File: config.mk
export PLATFORM = ihp-sg13g2
export DESIGN_NAME = tristate_bus_reader
export DESIGN_NICKNAME = d
export VERILOG_FILES = /design/src/rtl/tristate_bus_reader.sv
export SDC_FILE = /design/constraint.sdc
export NUM_CORES = 1
export LEC_CHECK = 0
export BUFFER_PORTS_ARGS = -buffer_cell sg13g2_buf_2
export CAP_MARGIN = 20
export CORE_MARGIN = 24
export CORE_UTILIZATION = 56
export CTS_BUF_LIST = sg13g2_buf_4 sg13g2_buf_8 sg13g2_buf_16
export CTS_CLUSTER_DIAMETER = 40
export DETAILED_ROUTE_END_ITERATION = 10
export PLACE_DENSITY = 0.82
export SLEW_MARGIN = 20
export SYNTH_ARGS = -nofsm -noshare
export SYNTH_HDL_FRONTEND = slang
export SYNTH_SLANG_ARGS = --single-unit
File: constraint.sdc
create_clock -name clk -period 1.8 [get_ports clk]
set_clock_uncertainty 0.2 [all_clocks]
set_input_delay 0.36 -clock clk [delete_from_list [all_inputs] [get_ports clk]]
set_output_delay 0.36 -clock clk [all_outputs]
set_load 0.01 [all_outputs]
File: src/rtl/tristate_bus_reader.sv
// Receiver for the shared 1-bit tri-state bus: assembles LSB-first frames of
// WIDTH data bits plus an even-parity bit into a valid/ready output register.
module tristate_bus_reader #(
    parameter int unsigned WIDTH = 8
) (
    input  logic             clk,
    input  logic             rst_n,
    input  logic             bus_en,
    input  logic             bus_d,
    output logic [WIDTH-1:0] out_data,
    output logic             out_valid,
    input  logic             out_ready,
    output logic             parity_err,
    output logic             frame_err,
    output logic             overrun,
    input  logic             clr_overrun
);

    localparam int unsigned CW = $clog2(WIDTH);

    typedef enum logic [1:0] {
        IDLE,
        SHIFT,
        PARITY
    } state_e;

    state_e           state_q, state_d;
    logic [CW-1:0]    cnt_q, cnt_d;
    logic [WIDTH-1:0] shift_q, shift_d;
    logic [WIDTH-1:0] out_data_q, out_data_d;
    logic             out_valid_q, out_valid_d;
    logic             parity_err_q, parity_err_d;
    logic             frame_err_q, frame_err_d;
    logic             overrun_q, overrun_d;

    always_comb begin
        state_d      = state_q;
        cnt_d        = cnt_q;
        shift_d      = shift_q;
        out_data_d   = out_data_q;
        out_valid_d  = out_valid_q && !out_ready;
        parity_err_d = 1'b0;
        frame_err_d  = 1'b0;
        overrun_d    = overrun_q && !clr_overrun;

        unique case (state_q)
            IDLE: begin
                if (bus_en) begin
                    shift_d    = '0;
                    shift_d[0] = bus_d;
                    cnt_d      = CW'(1);
                    state_d    = SHIFT;
                end
            end
            SHIFT: begin
                if (bus_en) begin
                    shift_d[cnt_q] = bus_d;
                    cnt_d          = cnt_q + 1'b1;
                    if (cnt_q == CW'(WIDTH - 1)) state_d = PARITY;
                end else begin
                    frame_err_d = 1'b1;
                    cnt_d       = '0;
                    state_d     = IDLE;
                end
            end
            PARITY: begin
                cnt_d   = '0;
                state_d = IDLE;
                if (!bus_en) begin
                    frame_err_d = 1'b1;
                end else if (^{shift_q, bus_d}) begin
                    parity_err_d = 1'b1;
                end else if (!out_valid_q || out_ready) begin
                    out_data_d  = shift_q;
                    out_valid_d = 1'b1;
                end else begin
                    // Set beats a simultaneous clr_overrun.
                    overrun_d = 1'b1;
                end
            end
            default: begin
                cnt_d   = '0;
                state_d = IDLE;
            end
        endcase
    end

    always_ff @(posedge clk or negedge rst_n) begin
        if (!rst_n) begin
            state_q      <= IDLE;
            cnt_q        <= '0;
            shift_q      <= '0;
            out_data_q   <= '0;
            out_valid_q  <= 1'b0;
            parity_err_q <= 1'b0;
            frame_err_q  <= 1'b0;
            overrun_q    <= 1'b0;
        end else begin
            state_q      <= state_d;
            cnt_q        <= cnt_d;
            shift_q      <= shift_d;
            out_data_q   <= out_data_d;
            out_valid_q  <= out_valid_d;
            parity_err_q <= parity_err_d;
            frame_err_q  <= frame_err_d;
            overrun_q    <= overrun_d;
        end
    end

    assign out_data   = out_data_q;
    assign out_valid  = out_valid_q;
    assign parity_err = parity_err_q;
    assign frame_err  = frame_err_q;
    assign overrun    = overrun_q;

endmodule

Word level (Yosys, flattened, before mapping)
Cells that the tools add are included.
{"block": "classes", "add_sub_neg": 1, "n_lt_le_gt_ge": 2, "n_eq_ne": 6, "muxes": 26, "n_bitwise": 1, "reduce_logical": 14}
{"operator": "8-bit 2-to-1 mux", "count": 2}
{"operator": "8-bit one-hot mux with 2 select lines", "count": 1}
{"operator": "1-bit 2-to-1 mux", "count": 14}
{"operator": "9-bit XOR reduction", "count": 1}
{"operator": "8-bit bitwise mux", "count": 1}
{"operator": "2-bit 2-to-1 mux", "count": 3}
{"operator": "3-bit 2-to-1 mux", "count": 2}
{"operator": "3-bit one-hot mux with 2 select lines", "count": 1}
{"operator": "3-bit by 4-bit less-than comparator with 1-bit output (second input constant)", "count": 1}
{"operator": "2-bit != test (second input constant)", "count": 2}
{"operator": "2-bit one-hot mux with 2 select lines", "count": 1}
{"operator": "4-bit AND reduction", "count": 1}
{"operator": "3-bit by 1-bit adder with 3-bit output (second input constant)", "count": 1}
{"operator": "1-bit demux with 3-bit select", "count": 1}
{"operator": "3-bit equality test (second input constant)", "count": 1}
{"operator": "3-bit by 1-bit >= comparator with 1-bit output (second input constant)", "count": 1}
{"operator": "1-bit logical AND", "count": 3}
{"operator": "1-bit logical NOT", "count": 3}
{"operator": "3-bit != test (second input constant)", "count": 1}
{"operator": "3-bit AND reduction", "count": 1}
{"operator": "2-bit by 1-bit equality test with 1-bit output (second input constant)", "count": 1}
{"operator": "2-bit equality test (second input constant)", "count": 1}
{"operator": "2-bit logical NOT", "count": 1}
{"operator": "2-bit AND reduction", "count": 1}
{"operator": "4 further kinds", "count": 4}
{"block": "totals", "reg_bits": 25, "in_bits": 6, "output_inout_bits": 12, "wordCells": 58}

Depth between registers and ports, before layout
{"block": "depth", "word_depth": 7, "ltp_mapped": 6, "ltp_nobuf": 5}

Worst setup path before layout
No wires, ideal clock.
{"block": "synth_timing", "path_type": "input port to flip-flop", "startpoint": "input bus_en", "endpoint": "register out_data_q[0] (netlist: out_data[0])", "setup_time_ns": 0.118, "arrival_time_ns": 0.993, "required_time_ns": 1.482, "slack_ns": 0.489, "cell_stages": 6, "n_path_buf": 1, "path_cell_list": "nand3b_1 -> nor2b_1 -> nand2_1 -> mux2_2 -> buf_8 -> mux2_1"}
{"block": "synth_via", "elab_chain_cells": 1}
{"item": "start, declared", "line": "8", "rtl": "input logic bus_en,"}
{"item": "4-bit AND reduction (no line)"}
{"item": "end signal, assigned", "line": "102", "rtl": "out_data_q <= out_data_d;"}
{"item": "end, declared", "line": "30", "rtl": "logic [WIDTH-1:0] out_data_q, out_data_d;"}
No other way between the ends.
A chain may end at the register's enable or synchronous reset.

Worst setup path in the final report
{"block": "layout_timing", "startpoint": "register shift_q[2]", "endpoint": "register out_data_q[7] (netlist: out_data[7])"}
{"block": "layout_via", "elab_chain_cells": 3}
{"item": "start, declared", "line": "29", "rtl": "logic [WIDTH-1:0] shift_q, shift_d;"}
{"item": "start signal, assigned", "line": "101", "rtl": "shift_q <= shift_d;"}
{"item": "9-bit XOR reduction", "line": "71", "rtl": "end else if (^{shift_q, bus_d}) begin"}
{"item": "1-bit NOT (no line)"}
{"item": "4-bit AND reduction (no line)"}
No other way between the ends.

==> impl_metrics.tcl <==
set metrics [dict create \
    status "completed" \
    p_leak_nw 82.81 \
    antenna_found_initial 0 \
    sw_frac_of_total 0.1855 \
    syn-num-nets 119 \
    syn_inst 113 \
    area_growth_pct 11.24 \
    place_ws_ns 0.3127 \
    ant_nets 0 \
    avgSynthCellArea_um2 19.57 \
    grt-ovfl-total 0 \
    synth_warnings 1 \
    portBuffers 17 \
    r2r_setup_slack_ns 0.42 \
    drt_iter0_markers 52 \
    core_area_mm2 0.003538 \
    drt-vias-per-instance 5.693 \
    ir_worst_vdd_mv 1.822 \
    cts_hold_buf 0 \
    drive_gt1_frac 0.1786 \
    wl_per_cell_um 22.56 \
    power_frac_clock 0.186 \
    dr_wl_metal4_um 74 \
    grt_max_degree 9 \
    postCtsResizedCells 0 \
    hpwl_um 2487 \
    fin_crit_sh 0.7680 \
    reg2reg_from "shift_q[2]$_DFFE_PN0P_" \
    cts.root.buffer_cell "buf_4" \
    path_clk_slew_ns 0.05 \
    rsz0062_at_grt "no" \
    wl_metal3_um 1386 \
    p_seq_frac 0.679 \
    die_h_um 110.8 \
    p_int_uw 997.2 \
    period_minus_slack_ns 1.382 \
    drv_fanout 0 \
    ys_seq_elements 25 \
    grt_pass1_wl_um 5284 \
    post_cts.repair.setup_buffers 0 \
    io_pins 18 \
    firstDrtPassIters 4 \
    metal2Wirelength_um 1698 \
    drv_slew 0 \
    cp.arrival_ns 1.26 \
    worst_slack_ns 0.4176 \
    crit_required_ns 1.68 \
    cts_sinks 25 \
    start_kind "register" \
    hold_depth 2 \
    grt_pass1_vias 862 \
    switchingPower_uw 227.1 \
    fin_nets 145 \
    yosys.cell_types.count 21 \
    critPathCapture "out_data[7]$_DFFE_PN0P_" \
    tightest_slew_ns 0.2596 \
    htree_levels 2 \
    cp-startpoint "shift_q[2]$_DFFE_PN0P_" \
    n_tap_cell 0 \
    clk_latency_ns 0.20 \
    fmax_ghz 0.7234 \
    drc 0 \
    track_usage 0.03949 \
    fin_area_mm2 0.002460 \
    place_congestion 0.4891 \
    row_count 15 \
    tns_ns 0 \
    relSlewSlack 0.8965 \
    p_comb_frac 0.135 \
    die-area_mm2 0.01229 \
    cts_max_path_buffers 2 \
    powerDensity_mw_per_mm2 497.6 \
    tritoncts "built" \
    reg2reg_to "out_data[7]$_DFFE_PN0P_" \
    setup_viol 0 \
    syn_area_mm2 0.002212 \
    hold_path.class "reg2reg" \
    place_area_mm2 0.002371 \
    cts_buffers 5 \
    die_x_um 110.8 \
    cap_violations 0 \
    finalCoreUtilization 0.6954 \
    cp-end-kind "register" \
    holdWs_ns 0.09789 \
    r2r_cells 5 \
    yosysSeqAreaShare 0.5538 \
    path_class "reg2reg" \
    dr_total_vias 797 \
    finalHoldViolations 0 \
    wl_um 3159 \
    crit_path_max_fanout 8 \
    diodes 0 \
    start_util 0.6251 \
]
## per-stage QoR
step | power [mW] | cells
global route | 1.277 | 140
CTS | 1.232 | 140
global placement | 1.001 | 132
detailed placement | 1.008 | 132
finish | 1.224 | 140
floorplan | 0.9672 | 113
## how the worst min path moves through the flow
stage                           startpoint              endpoint  slack, ns
global route                        bus_en   frame_err$_DFF_PN0_        0.1
finish                   overrun$_DFF_PN0_     overrun$_DFF_PN0_        0.1
CTS                      overrun$_DFF_PN0_     overrun$_DFF_PN0_        0.1
floorplan           state_q[1]$_DFFE_PN0P_  cnt_q[0]$_DFFE_PN0P_       0.08
global placement         overrun$_DFF_PN0_     overrun$_DFF_PN0_       0.08
detailed placement       overrun$_DFF_PN0_     overrun$_DFF_PN0_       0.09
## cells in the mapped netlist
cell	number	area share
a21oi_1	2	0.0082
a22oi_1	9	0.044
and2_1	2	0.0082
buf_1	5	0.016
buf_8	1	0.011
dfrbpq_1	25	0.55
inv_1	11	0.027
mux2_1	15	0.12
mux2_2	2	0.018
nand2_1	3	0.0098
nand2b_1	7	0.029
nand3_1	2	0.0082
nand3b_1	2	0.011
nand4_1	1	0.0049
nor2_1	8	0.026
nor2b_1	2	0.0082
nor3_1	2	0.0082
o21ai_1	2	0.0082
or2_1	1	0.0041
xnor2_1	10	0.066
xor2_1	1	0.0066
## power by group through the flow
stage / Clock, mW / Sequential, mW / Combinational [mW]
after floorplan: 0 / 0.829 / 0.139
after global placement: 0 / 0.839 / 0.162
after detailed placement: 0 / 0.842 / 0.166
after CTS: 0.233 / 0.832 / 0.167
after global routing: 0.260 / 0.834 / 0.183
final: 0.228 / 0.831 / 0.165
## cell type report
type	count	area (um^2)
fill	160	1078
multi-input combinational	71	867.3
clock inverter	3	16.33
timing repair buffer	25	219.5
sequential	25	1225
clock buffer	5	72.58
inverter	11	59.88
## layer usage
layer | track usage | vias up | share of wire
Metal5 | 0 | - | 0
Metal4 | 0 | 0 | 0.023
Metal3 | 0.06540 | 12 | 0.44
Metal2 | 0.09601 | 336 | 0.54
Metal1 | - | 449 | -
## sequential cells by signal (all words and copies together) (netlist names)
signal      cells
cnt_q           3
frame_err       1
out_data        8
out_valid       1
overrun         1
parity_err      1
shift_q         8
state_q         2
## cells by family (layout without fill, tap and decap cells)
logic type	Yosys count	count (layout)	synth area share
and+or+nand+nor	30	30	0.1181
DFF	25	25	0.5538
muxes	17	17	0.1411
buffers and inverters	17	44	0.05415
AOI/OAI and AO/OA	13	13	0.06056
xor gates and xnor gates	11	11	0.07220
## layout by cell type, fill, tap and decap left out
| master | synthesis | final |
|---|---|---|
| dfrbpq_1 | 25 | 25 |
| buf_2 | 0 | 17 |
| mux2_1 | 15 | 15 |
| inv_1 | 11 | 14 |
| xnor2_1 | 10 | 10 |
| a22oi_1 | 9 | 9 |
| nor2_1 | 8 | 8 |
| nand2b_1 | 7 | 7 |
| buf_1 | 5 | 7 |
| buf_4 | 0 | 6 |
| nand2_1 | 3 | 3 |
| nand3b_1 | 2 | 2 |
| o21ai_1 | 2 | 2 |
| and2_1 | 2 | 2 |
| nor2b_1 | 2 | 2 |
| mux2_2 | 2 | 2 |
| nor3_1 | 2 | 2 |
| nand3_1 | 2 | 2 |
| a21oi_1 | 2 | 2 |
| or2_1 | 1 | 1 |
| nand4_1 | 1 | 1 |
| xor2_1 | 1 | 1 |
## worst max-delay path, stage by stage (launching register included)
cell and delay, ns:
dfrbpq_1 0.23, xnor2_1 0.12, xnor2_1 0.12, xnor2_1 0.15, mux2_2 0.29, mux2_1 0.15
No activity file was read; power rests on OpenSTA's default activity.
